$ cat src/rtl/ldpc_pkg.sv
// Shared LDPC decoder types: variable-node FSM state encoding and accumulator sizing.
package ldpc_pkg;

    typedef enum logic [1:0] {
        ST_IDLE = 2'd0,
        ST_LOAD = 2'd1,
        ST_EMIT = 2'd2
    } vn_state_e;

    // Sum of dv W-bit messages plus the channel LLR never overflows this width.
    function automatic int unsigned acc_width(input int unsigned w, input int unsigned dv);
        return w + $clog2(dv + 1);
    endfunction

endpackage

$ cat src/rtl/vn_serial_sat_clip.sv
// Signed narrowing IN_W -> OUT_W: saturating when VN_SAT_EN is defined, wrap-around otherwise.
module sat_clip #(
    parameter int unsigned IN_W  = 18,
    parameter int unsigned OUT_W = 16
) (
    input  logic [IN_W-1:0]  i_d,
    output logic [OUT_W-1:0] o_q
);
`ifdef VN_SAT_EN
    logic w_ovf;

    // Out of range whenever the dropped bits are not all copies of the kept sign bit.
    assign w_ovf = (i_d[IN_W-1:OUT_W-1] != {(IN_W-OUT_W+1){i_d[IN_W-1]}});

    always_comb begin
        o_q = i_d[OUT_W-1:0];
        if (w_ovf) begin
            o_q = i_d[IN_W-1] ? {1'b1, {(OUT_W-1){1'b0}}} : {1'b0, {(OUT_W-1){1'b1}}};
        end
    end
`else
    logic w_unused_hi;

    assign o_q         = i_d[OUT_W-1:0];
    assign w_unused_hi = ^i_d[IN_W-1:OUT_W];
`endif
endmodule

$ cat src/rtl/vn_serial.sv
// Serial LDPC variable node: accumulates DV c2v beats, then emits DV extrinsic v2c beats.
// Optional saturation of outputs is enabled by defining VN_SAT_EN.
module vn_serial
    import ldpc_pkg::*;
#(
    parameter  int unsigned INT  = 8,
    parameter  int unsigned FRAC = 8,
    parameter  int unsigned DV   = 3,
    localparam int unsigned W    = INT + FRAC,
    localparam int unsigned IW   = $clog2(DV)
) (
    input  logic          clk,
    input  logic          rst_n,
    input  logic [W-1:0]  ch_llr,
    input  logic          in_valid,
    input  logic [W-1:0]  in_msg,
    output logic          in_ready,
    output logic          out_valid,
    input  logic          out_ready,
    output logic [W-1:0]  out_msg,
    output logic [IW-1:0] out_idx,
    output logic          out_last,
    output logic [W-1:0]  belief,
    output logic          hard_bit
);
    localparam int unsigned AW = acc_width(W, DV);

    vn_state_e     r_state;
    logic [AW-1:0] r_acc;
    logic [W-1:0]  r_buf [DV];
    logic [IW-1:0] r_cnt;
    logic [IW-1:0] r_k;
    logic          r_in_ready;

    logic          w_in_fire;
    logic          w_out_fire;
    logic [AW-1:0] w_msg_ext;
    logic [AW-1:0] w_ch_ext;
    logic [AW-1:0] w_buf_ext;
    logic [AW-1:0] w_diff;

    assign w_in_fire  = in_valid & r_in_ready;
    assign w_out_fire = out_valid & out_ready;
    assign w_msg_ext  = {{(AW-W){in_msg[W-1]}}, in_msg};
    assign w_ch_ext   = {{(AW-W){ch_llr[W-1]}}, ch_llr};
    assign w_buf_ext  = {{(AW-W){r_buf[r_k][W-1]}}, r_buf[r_k]};
    assign w_diff     = r_acc - w_buf_ext;

    always_ff @(posedge clk or negedge rst_n) begin
        if (!rst_n) begin
            r_state    <= ST_IDLE;
            r_acc      <= '0;
            r_cnt      <= '0;
            r_k        <= '0;
            r_in_ready <= 1'b0;
            for (int unsigned i = 0; i < DV; i++) begin
                r_buf[i] <= '0;
            end
        end else begin
            case (r_state)
                ST_IDLE: begin
                    r_in_ready <= 1'b1;
                    if (w_in_fire) begin
                        r_acc    <= w_ch_ext + w_msg_ext;
                        r_buf[0] <= in_msg;
                        r_cnt    <= IW'(1);
                        r_state  <= ST_LOAD;
                    end
                end
                ST_LOAD: begin
                    r_in_ready <= 1'b1;
                    if (w_in_fire) begin
                        r_acc        <= r_acc + w_msg_ext;
                        r_buf[r_cnt] <= in_msg;
                        if (r_cnt == IW'(DV - 1)) begin
                            r_cnt      <= '0;
                            r_k        <= '0;
                            r_in_ready <= 1'b0;
                            r_state    <= ST_EMIT;
                        end else begin
                            r_cnt <= r_cnt + 1'b1;
                        end
                    end
                end
                ST_EMIT: begin
                    r_in_ready <= 1'b0;
                    if (w_out_fire) begin
                        if (r_k == IW'(DV - 1)) begin
                            r_k        <= '0;
                            r_in_ready <= 1'b1;
                            r_state    <= ST_IDLE;
                        end else begin
                            r_k <= r_k + 1'b1;
                        end
                    end
                end
                default: begin
                    r_in_ready <= 1'b0;
                    r_state    <= ST_IDLE;
                end
            endcase
        end
    end

    assign in_ready  = r_in_ready;
    assign out_valid = (r_state == ST_EMIT);
    assign out_idx   = r_k;
    assign out_last  = out_valid && (r_k == IW'(DV - 1));
    assign hard_bit  = r_acc[AW-1];

    sat_clip #(.IN_W(AW), .OUT_W(W)) u_clip_msg (
        .i_d (w_diff),
        .o_q (out_msg)
    );

    sat_clip #(.IN_W(AW), .OUT_W(W)) u_clip_bel (
        .i_d (r_acc),
        .o_q (belief)
    );
endmodule
$ cat config.mk
export PLATFORM = ihp-sg13g2
export DESIGN_NAME = vn_serial
export DESIGN_NICKNAME = d
export VERILOG_FILES = /design/src/rtl/ldpc_pkg.sv /design/src/rtl/vn_serial_sat_clip.sv /design/src/rtl/vn_serial.sv
export SDC_FILE = /design/constraint.sdc
export NUM_CORES = 1
export LEC_CHECK = 0
export BUFFER_PORTS_ARGS = -buffer_cell sg13g2_buf_4
export CAP_MARGIN = 30
export CORE_ASPECT_RATIO = 1.5
export CORE_UTILIZATION = 55
export CTS_CLUSTER_DIAMETER = 30
export DETAILED_ROUTE_END_ITERATION = 10
export PLACE_DENSITY = 0.77
export SETUP_SLACK_MARGIN = 0.15
export SLEW_MARGIN = 10
export SYNTH_ARGS = -nofsm -noshare
export SYNTH_HDL_FRONTEND = slang
export SYNTH_HIERARCHICAL = 1
export SYNTH_SLANG_ARGS = --single-unit
$ cat constraint.sdc
create_clock -name clk -period 5.75 [get_ports clk]
set_input_delay 0.8625 -clock clk [delete_from_list [all_inputs] [get_ports clk]]
set_output_delay 0.8625 -clock clk [all_outputs]
set_load 0.01 [all_outputs]
Word-level counts from Yosys, hierarchy flattened

Index checks and enable logic that the tools add are counted.

Input bits: 36
Output and inout port bits: 38
RAM bits: 0
Latch bits: 0
Memory bits (read-only): 0
Memories: 0
Register bits: 73

Shifts and indexed selects: 0
Bitwise operators: 4
Mux-type cells: 31
Reduce and logical (&&, ||, !) cells: 9
$mul: 0
$add $sub $neg: 5
Equal/unequal tests: 9
Magnitude comparators: 3
Div/mod/pow operators: 0

Operators with widths:

| operator                                       | number |
|---|---|
| two-way mux 16 bit                             | 4 |
| bitwise mux 48 bit                             | 1 |
| two-way mux 48 bit                             | 1 |
| two-way mux 18 bit                             | 2 |
| case mux 18 bit (2 select lines)               | 1 |
| binary-select mux 16 bit (select 2 bit)        | 1 |
| demux 16 bit (select 2 bit)                    | 1 |
| case mux 16 bit (2 select lines)               | 1 |
| two-way mux 2 bit                              | 11 |
| adder 18 bit                                   | 1 |
| adder 16 x 16 -> 17 bit                        | 1 |
| subtractor 16 bit                              | 1 |
| case mux 2 bit (2 select lines)                | 2 |
| equality test 2 bit (second input constant)    | 3 |
| >= comparator 3 bit (second input constant)    | 2 |
| != test 2 bit (second input constant)          | 3 |
| NOT 2 -> 3 bit                                 | 2 |
| case mux 2 bit (3 select lines)                | 1 |
| AND reduction 5 bit                            | 1 |
| adder 2 x 1 -> 2 bit (second input constant)   | 2 |
| two-way mux 1 bit                              | 4 |
| != test 2 x 1 -> 1 bit (second input constant) | 2 |
| AND reduction 4 bit                            | 1 |
| nonzero test 2 bit                             | 2 |
| other kinds (8)                                | 10 |

Depth between registers and ports, before layout

Gate-level depths: netlist (run 1).

Word-level depth: 8
Depth in mapped cells: 17

Hierarchy

Netlist (run 1), hierarchy kept.

By module, submodules not included:

| module    | cells an instance | instances | area each (um^2) | seq. area each (um^2) |
|---|---|---|---|---|
| vn_serial | 733               | 1         | 10745.3          | 3576.2 |
| sat_clip  | 16                | 2         | 116.1            | 0.0 |

Worst setup path before layout (run 1)

No wires, ideal clock.

Kind: reg-to-output
Start point: register r_k[1] (netlist: out_idx[1])
End point: output out_msg[15]
Stages on the path, launching flop included: 16
Path slack: 2.907 ns
Arrival time: 1.981 ns
Buffers on the path: 3
Path through: dfrbpq_1 -> buf_16 -> nor2b_2 -> buf_8 -> a22oi_1 -> nor2_2 -> or4_1 -> nand4_1 -> a21o_1 -> a221oi_1 -> o21ai_1 -> nand3_1 -> a221oi_1 -> nor3_2 -> xnor2_1 -> buf_1

Longest elaborated chain between the ends: 5

RTL lines:

| item                                                  | RTL line        | source |
|---|---|---|
| start, declared                                       | vn_serial.sv:32 | `logic [IW-1:0] r_k;` |
| start signal, assigned                                | vn_serial.sv:93 | `r_k <= r_k + 1'b1;` |
| NOT 2 -> 3 bit (implied by the code)                  | vn_serial.sv:46 | `assign w_buf_ext = {{(AW-W){r_buf[r_k][W-1]}}, r_buf[r_k]};` |
| binary-select mux 16 bit (select 2 bit)               | vn_serial.sv:46 |  |
| two-way mux 16 bit (implied by the code) (2 in a row) | vn_serial.sv:46 |  |
| subtractor 16 bit                                     | vn_serial.sv:47 | `assign w_diff = r_acc - w_buf_ext;` |
| end, declared                                         | vn_serial.sv:20 | `output logic [W-1:0] out_msg,` |

No other way between the ends. The select of a mux whose other input is x is not followed.

Final worst setup path (run 1)

Start point: register r_k[1] (netlist: out_idx[1])
End point: output out_msg[14]

The elaborated chain is that of the path after synthesis.

==> flow_summary_export.csv, run 1 <==
group,metric,value,unit
cts,cts_sinks,73,
cts,cts_inserted_buffers,17,
sta,setup_tns,0,ns
worst_setup_path,r2r_slack,3.04,ns
floorplanning,initial_utilization,56.1,%
cells_and_area,layout.nets,841,
cts,cts_tree,"built",
grt,antenna_found_initial,0,
cts,cts_root_buf,"buf_8",
place,place_congestion,0.498,
route,wl_metal2,13400,um
cells_and_area,diodes,0,
sta,final.setup_skew,0.00680,ns
worst_setup_path,worst-path-buf-inv,4,
sta,maxSlewViolCount,0,
worst_setup_path,cp_cell_sequence,"buf_1 > inv_1 > buf_1 > a22oi_1 > nand2_2 > nor3_1 > or4_1 > a21oi_1 > or3_1 > o21ai_1 > nand3_1 > a22oi_1 > nand2_1 > a21oi_1 > xnor2_1 > buf_4",
sta,whs,0.321,ns
worst_setup_path,crit_family,"simple AND/OR/NAND/NOR gates",
cts,cts.clk_slew.worst_paths,0.03,ns
grt,grt_pass1_wl,36300,um
place,port_buffers,73,
power_and_ir_drop,power_density,304,nW/um^2
worst_setup_path,cpPeakStageDelay,0.29,ns
floorplanning,die_area,31100,sq um
route,wl_metal3,8580,um
job,maxCapViolations,0,
floorplanning,dieHeight,207,um
route,drc_errors,0,
worst_hold_path,hp-class,"flip-flop to flip-flop",
sta,slew_headroom,74.2,%
power_and_ir_drop,vdd_ir_drop_max,5.85,mV
cts,cts.repair.resized,0,
worst_setup_path,crit_slowest_cell,"a22oi_1",
worst_setup_path,setup.worst_path.start,"out_idx[1]",
sta,fin_crit_sh,69.7,%
place,hpwlAfterDp,19000,um
worst_setup_path,crit_required,4.89,ns
sta,rsz0062_at_grt,"no",
floorplanning,tapCellCount,0,
yosys,syn_area,10900,sq um
worst_setup_path,crit_type,"flip-flop to output port",
route,drt_pass1_iterations,4,
route,viasPerCell,7.02,
sta,hold_viol,0,
power_and_ir_drop,leakagePower,541,nW
worst_setup_path,worst_ep_arrival_time,3.15,ns
cts,htreeDepth,4,
cts,cts_setup_buffers,0,
route,routed_wl,23700,um
floorplanning,num_rows,45,
yosys,synth_cells,759,
yosys,ys_warn_count,5,
grt,grt_pass1_vias,5241,
worst_hold_path,worstHoldStart,"r_buf[5]",
sta,fmax,0.249,GHz
sta,final-setup-viol-count,0,
status,violations,"fanout limit",
grt,grt_max_degree,17,
route,dr_wl_metal4,1710,um
floorplanning,core_area,19400,sq um
worst_setup_path,r2r_start,"r_acc[0]",
route,ant_nets,0,
yosys,syn_avg_cell_area,14.4,sq um
cts,cts_hold_buf,0,
sta,min_period,4.01,ns
cts,clock_latency,0.29,ns
cts,cts_buffer_depth,2,
route,wl_per_cell,29.2,um
worst_setup_path,cp_max_fo,8,
sta,drv_fanout,1,
floorplanning,io_pins,74,
sta,tightest_slew,0.648,ns
floorplanning,die_w,150,um
status,status,"finished, violations left",
worst_setup_path,critPathLaunchType,"flip-flop",
route,drtIter0Drc,502,
route,vias,5690,
yosys,syn_nets,795,
worst_setup_path,worst_setup_path_end_kind,"output port",
grt,overflow,0,
cells_and_area,area_growth,12.4,%
cells_and_area,layout-drive-gt1-share,12.7,%
grt,grt_usage,10.4,%
[layout by cell type, fill, tap and decap left out, types with 6 or more instances in the layout]
cell / count
dfrbpq_1: 73
buf_4: 73
mux2_1: 67
o21ai_1: 67
xnor2_1: 62
buf_1: 60
nand2_1: 59
nor2_1: 43
inv_1: 41
a22oi_1: 36
a21oi_1: 33
nand3_1: 27
a221oi_1: 17
a21o_1: 17
buf_16: 16
nor3_1: 15
nand2b_1: 14
or2_1: 11
xor2_1: 10
and2_1: 9
nor2b_1: 9
nor4_1: 9
or4_1: 6
nand3b_1: 6
[final cells by class]
| class | instances | area, sq um |
|---|---|---|
| sequential | 73 | 3580 |
| inverter | 34 | 185 |
| timing repair buffer | 133 | 1500 |
| clock inverter | 7 | 38.1 |
| multi-input combinational | 546 | 6210 |
| clock buffer | 17 | 749 |
| fill | 977 | 7180 |
[power by group]
part	switching [W]	internal, W
clock	0.000171	0.000419
combinational	0.00100	0.000972
sequential	0.000135	0.00103
[sequential cells by signal, indices dropped and copies added, names as in the netlist]
signal / count
r_buf: 48
r_acc: 18
out_idx: 2
r_cnt: 2
r_state: 2
in_ready: 1
[through the flow]
| step | area [sq um] | setup WS, ns | instances | total power, W | utilization [%] |
|---|---|---|---|---|---|
| CTS | 12300 | 1.74 | 810 | 0.00374 | 63.0 |
| global route | 12300 | 1.45 | 810 | 0.00394 | 63.0 |
| detailed placement | 11500 | 2.19 | 786 | 0.00312 | 59.0 |
| floorplan | 10900 | 2.91 | 759 | 0.00253 | - |
| global placement | 11500 | 2.25 | 786 | 0.00305 | 59.0 |
| finish | 12300 | 1.74 | 810 | 0.00372 | 63.0 |
[path summary, 6_finish.rpt]
path                          endpoint  cells after the start
setup / recovery           out_msg[14]                     16
hold / removal                r_buf[5]                      1
setup reg to reg             r_acc[15]                     14
hold reg to reg               r_buf[5]                      1
max in group asynchronous    r_buf[26]                      5
min in group asynchronous     in_ready                      1
[metal layers]
metal | GRT usage (%) | vias up | part of all wire [%]
Metal5 | 0 | - | 0.14
Metal4 | 0.422 | 3 | 7.2
Metal2 | 30.2 | 2665 | 56
Metal3 | 12.7 | 266 | 36
Metal1 | - | 2756 | -
Note: power is estimated with default switching activity, not from simulation.
==> inputs of run 2 (changes only) <==
PLACE_DENSITY = 0.8   (was 0.77)
clock period = 3.3 ns   (was 5.75 ns; I/O delays follow)
==> run 2 against run 1 <==
Effect of this change:
- the flow still finishes with violations (fanout limit)
- cell area increased by 2.9%
- total power increased by 80%
- sequential share of layout area decreased by 0.80 points
- global-route usage increased by 0.30 points
- worst setup slack got worse by 1.6 ns
- critical path type unchanged
- worst hold slack got worse by 0.013 ns
- count of clock-buffer cells in the layout unchanged
==> flow_summary_export.csv, run 2 (synthesis results as in run 1) <==
group,metric,value,unit
status,status,"finished, violations left",
status,violations,"fanout limit",
grt,grt_max_degree,17,
floorplanning,die_area,31100,sq um
place,place_congestion,0.502,
grt,grt_pass1_wl,37700,um
route,routed_wl,25000,um
grt,overflow,0,
route,drtIter0Drc,530,
worst_setup_path,crit_type,"flip-flop to output port",
cells_and_area,area_growth,15.7,%
worst_setup_path,crit_required,2.80,ns
worst_setup_path,crit_path_frequent_cell,"a21oi_2",
worst_setup_path,reg2reg_to,"r_acc[16]",
cts,cts_sinks,73,
sta,setup_tns,0,ns
worst_hold_path,min_path_cells,1,
floorplanning,die_w,150,um
worst_setup_path,cpPeakStageDelay,0.22,ns
power_and_ir_drop,switching_share,35.5,%
cells_and_area,largest_register_ff_count,48,
sta,hold_viol,0,
cells_and_area,reg_top3,"r_buf: 48 flops, r_acc: 18 flops",
cells_and_area,top_register,"r_buf",
worst_setup_path,worst_ep_arrival_time,2.63,ns
power_and_ir_drop,p_seq_share,30.3,%
grt,antenna_found_initial,0,
floorplanning,num_rows,45,
worst_hold_path,min_to,"in_ready",
sta,worst_slack,0.175,ns
grt,grt_usage,10.7,%
cells_and_area,layoutNonFillerInstCount,841,
cts,cts_tree,"built",
cells_and_area,layout.nets,872,
route,drt_pass1_iterations,7,
sta,min_period,3.13,ns
sta,fmax,0.320,GHz
worst_setup_path,worst_setup_path_end_kind,"output port",
worst_setup_path,setup.worst_path.start,"out_idx[0]",
route,ant_nets,0,
place,post-place-ws,0.245,ns
power_and_ir_drop,p_total,0.00672,W
sta,rsz0062_at_grt,"yes",
cells_and_area,final_common_cell,"buf_4",
worst_setup_path,r2r_slack,0.60,ns
cells_and_area,mostFrequentLayoutCells,"buf_4, buf_1, dfrbpq_1",
job,maxCapViolations,0,
cts,cts_buffer_depth,2,
route,wl_per_cell,29.7,um
sta,drv_fanout,1,
cts,cts_hold_buf,0,
place,hpwlAfterDp,18800,um
worst_setup_path,r2r_start,"r_acc[4]",
sta,final.setup_skew,0.00546,ns
cells_and_area,final_area,12600,sq um
cells_and_area,diodes,0,
cts,cts.clk_slew.worst_paths,0.03,ns
sta,fin_crit_sh,94.7,%
worst_setup_path,crit_slowest_cell,"dfrbpq_2",
worst_hold_path,hp-class,"flip-flop to flip-flop",
worst_hold_path,worstHoldStart,"r_state[1]",
place,placement.cell_area,11500,sq um
grt,grt_pass1_vias,5552,
power_and_ir_drop,switchingPower,0.00239,W
power_and_ir_drop,internal_power,0.00433,W
sta,tightest_slew,0.674,ns
floorplanning,dieHeight,207,um
floorplanning,initial_utilization,56.1,%
cts,cts_root_buf,"buf_8",
cells_and_area,fill_cells,935,
floorplanning,tapCellCount,0,
worst_setup_path,r2r_cells,14,
floorplanning,core_area,19400,sq um
sta,slew_headroom,73.1,%
power_and_ir_drop,power_density,533,nW/um^2
route,viasPerCell,7.14,
power_and_ir_drop,p_comb_share,54.3,%
sta,maxSlewViolCount,0,
worst_setup_path,critPathLaunchType,"flip-flop",
worst_setup_path,cp_cell_sequence,"buf_2 > mux2_1 > a221oi_1 > a21oi_2 > nor4_2 > or4_1 > a21oi_2 > or3_1 > o21ai_1 > nand3_1 > buf_4 > a22oi_1 > nand2_2 > a21oi_2 > xnor2_1 > buf_4",
cells_and_area,layout-drive-gt1-share,15.3,%
worst_setup_path,cp_max_fo,7,
cts,clock_latency,0.29,ns
power_and_ir_drop,clockPowerShare,15.5,%
cts,htreeDepth,4,
power_and_ir_drop,vdd_ir_drop_max,9.70,mV
route,drc_errors,0,
sta,final-setup-viol-count,0,
place,port_buffers,73,
power_and_ir_drop,leakagePower,526,nW
cts,cts_inserted_buffers,17,
route,vias,6007,
place,dp.cells,791,
floorplanning,io_pins,74,
-- run 2: cell type report --
type | count | area, sq um | area share, %
flip-flops and latches | 73 | 3580 | 28.4
clock inverters | 7 | 38.1 | 0.302
repair buffers | 164 | 1810 | 14.4
clock buffers | 17 | 749 | 5.94
inverters | 34 | 187 | 1.48
multi-input cells | 546 | 6240 | 49.5
-- run 2: timing repair --
item                                    CTS  global route
pin swaps                                 6            25
gates resized for setup                  11            15
endpoints found under the setup margin    5             5
setup buffers                            10            16
-- run 2: metrics by stage --
step                hold WS [ns]  util [%]
floorplan                  0.299         -
global placement           0.301      59.2
detailed placement         0.298      59.2
CTS                        0.319      63.9
global route               0.326      64.9
finish                     0.307      64.9
-- run 2: metal layers --
layer	wire length [um]	track usage [%]	vias up
Metal1	-	-	2821
Metal4	2610	1.41	12
Metal2	13100	29.4	2768
Metal3	9140	13.7	406
Metal5	104	0	-
-- run 2: worst max path at each step --
stage / to / slack, ns
5_1_grt: out_msg[15] / 0.01
3_3_place_gp: out_msg[14] / 0.33
4_1_cts: out_msg[15] / 0.17
6_report: out_msg[14] / 0.17
3_5_place_dp: out_msg[14] / 0.25
2_1_floorplan: out_msg[14] / 0.83
-- run 2: power groups by stage --
stage,clock network (W),logic (W),registers [W]
finish,0.00104,0.00365,0.00203
global route,0.00108,0.00394,0.00206
CTS,0.00105,0.00353,0.00202
detailed placement,0,0.00342,0.00203
global placement,0,0.00332,0.00201
floorplan,0,0.00250,0.00190
-- run 2: worst max-delay path: cells and delay by family (launching register included) --
family | cells | cell delay, ns
simple gates | 5 | 0.76
compound gates | 6 | 0.73
buf+inv | 3 | 0.33
flops | 1 | 0.22
mux | 1 | 0.19
xor+xnor | 1 | 0.10
==> inputs of run 3 (changes only) <==
BUFFER_PORTS_ARGS = not set   (was -buffer_cell sg13g2_buf_4)
DONT_BUFFER_PORTS = 1   (was not set)
PLACE_DENSITY = 0.76   (was 0.8)
SETUP_SLACK_MARGIN = not set   (was 0.15)
SLEW_MARGIN = not set   (was 10)
==> run 3 against run 2 <==
Effect of this change:
- the run still ends with fanout limit unresolved
- largest cell class unchanged
- die area unchanged
- worst setup slack worse by 0.023 ns
- non-clock buffer count down 120
- critical path depth down 2
- first-iteration DRC count shrank 37%
==> flow_summary_export.csv, run 3 (synthesis results as in run 1) <==
group,metric,value,unit
status,status,"finished, violations left",
status,violations,"fanout limit",
floorplanning,core_area,19400,sq um
worst_setup_path,crit_type,"flip-flop to output port",
grt,overflow,0,
worst_setup_path,critPathLaunchType,"flip-flop",
floorplanning,io_pins,74,
floorplanning,die_w,150,um
place,place_congestion,0.494,
cells_and_area,layout-drive-gt1-share,4.99,%
sta,fmax,0.318,GHz
sta,drv_fanout,1,
floorplanning,dieHeight,207,um
cts,cts_inserted_buffers,17,
grt,grt_max_degree,74,
cts,htreeDepth,4,
floorplanning,die_area,31100,sq um
route,wl_per_cell,31.3,um
cells_and_area,diodes,0,
route,viasPerCell,7.49,
cells_and_area,layoutNonFillerInstCount,721,
sta,final.setup_skew,0.00659,ns
cells_and_area,layout.nets,752,
cells_and_area,final_common_cell,"dfrbpq_1",
floorplanning,initial_utilization,56.1,%
route,drtIter0Drc,334,
route,drc_errors,0,
cts,cts_tree,"built",
grt,metal2_usage,26.7,%
cells_and_area,reg_top3,"r_buf: 48 flops, r_acc: 18 flops",
cts,cts_root_buf,"buf_8",
cells_and_area,largest_register_ff_count,48,
worst_setup_path,cp_max_fo,8,
cells_and_area,mostFrequentLayoutCells,"dfrbpq_1, mux2_1, o21ai_1",
worst_setup_path,crit_required,2.80,ns
grt,busiest_layer,"Metal2",
worst_setup_path,cp_cell_sequence,"nor2b_2 > buf_1 > a22oi_1 > nor2_2 > or4_1 > nand4_1 > a21o_1 > a221oi_1 > o21ai_1 > nand2_1 > a21oi_1 > a21o_1 > o21ai_1 > xnor2_1",
cts,cts_buffer_depth,2,
worst_setup_path,r2r_slack,0.60,ns
worst_setup_path,cpPeakStageDelay,0.24,ns
route,drt_pass1_iterations,5,
cells_and_area,area_growth,1.76,%
worst_setup_path,worst_setup_path_end_kind,"output port",
grt,antenna_found_initial,0,
worst_hold_path,hp-class,"input port to flip-flop",
grt,use_metal4,0.320,%
sta,hold_viol,0,
cts,cts_hold_buf,0,
cts,cts.clk_slew.worst_paths,0.03,ns
floorplanning,tapCellCount,0,
place,hpwlAfterDp,17200,um
route,routed_wl,22500,um
sta,maxSlewViolCount,0,
worst_setup_path,crit_slowest_cell,"dfrbpq_2",
worst_setup_path,worst_ep_arrival_time,2.65,ns
route,ant_nets,0,
sta,fin_crit_sh,95.4,%
cells_and_area,top_register,"r_buf",
cts,clock_latency,0.30,ns
cts,cts_sinks,73,
grt,grt_pass1_wl,34400,um
sta,slew_headroom,73.7,%
sta,final-setup-viol-count,0,
floorplanning,num_rows,45,
grt,grt_use_metal3,13.8,%
grt,grt_pass1_vias,4976,
grt,grt_usage,9.87,%
place,dp.cells,693,
sta,tightest_slew,0.661,ns
route,vias,5400,
place,port_buffers,0,
sta,min_period,3.15,ns
job,maxCapViolations,0,
## run 3: timing repair
item / in CTS / in global routing
resized for setup: 0 / 6
setup buffers: 0 / 4
endpoints found under the setup margin: 0 / 4
## run 3: per-layer routing
metal   wire [um]  share of wire (%)
Metal5         16              0.071
Metal2      12200                 54
Metal4       1420                6.3
Metal3       8890                 39
## run 3: area by class of cell
| type | count | area, sq um |
|---|---|---|
| clock inverter | 7 | 38.1 |
| inverter | 34 | 185 |
| timing repair buffer | 44 | 334 |
| sequential | 73 | 3580 |
| fill | 1032 | 8340 |
| clock buffer | 17 | 749 |
| multi-input combinational | 546 | 6210 |
## run 3: path summary, 6_finish.rpt
| path | from | end | depth (start not counted) |
|---|---|---|---|
| max | out_idx[0] | out_msg[12] | 14 |
| max reg2reg | r_acc[4] | r_acc[16] | 14 |
| min in group asynchronous | rst_n | r_state[1] | 0 |
| min | in_msg[0] | r_acc[0] | 1 |
| max in group asynchronous | rst_n | r_acc[8] | 0 |
| min reg2reg | r_state[1] | in_ready | 1 |
## run 3: worst max-delay path, delay by kind of cell (launching register included)
family	cells	cell delay [ns]
compound gates	7	0.97
xor+xnor	1	0.17
buf+inv	1	0.21
flops	1	0.24
simple gates	5	0.76
## run 3: through the flow
step                instance area (sq um)  util [%]  hold WS (ns)  setup slack (ns)  setup TNS (ns)
detailed placement                  10300      52.8         0.299             0.394               0
finish                              11100      57.1         0.285             0.151               0
CTS                                 11000      56.8         0.268            0.0566               0
global placement                    10300      52.8         0.309             0.462               0
global route                        11100      57.1         0.260           -0.0201         -0.0476
floorplan                           10900         -         0.299             0.830               0
Power of run 3 is not shown: default switching activity piles up to over one toggle a cycle in this logic, so the estimate is an artifact.
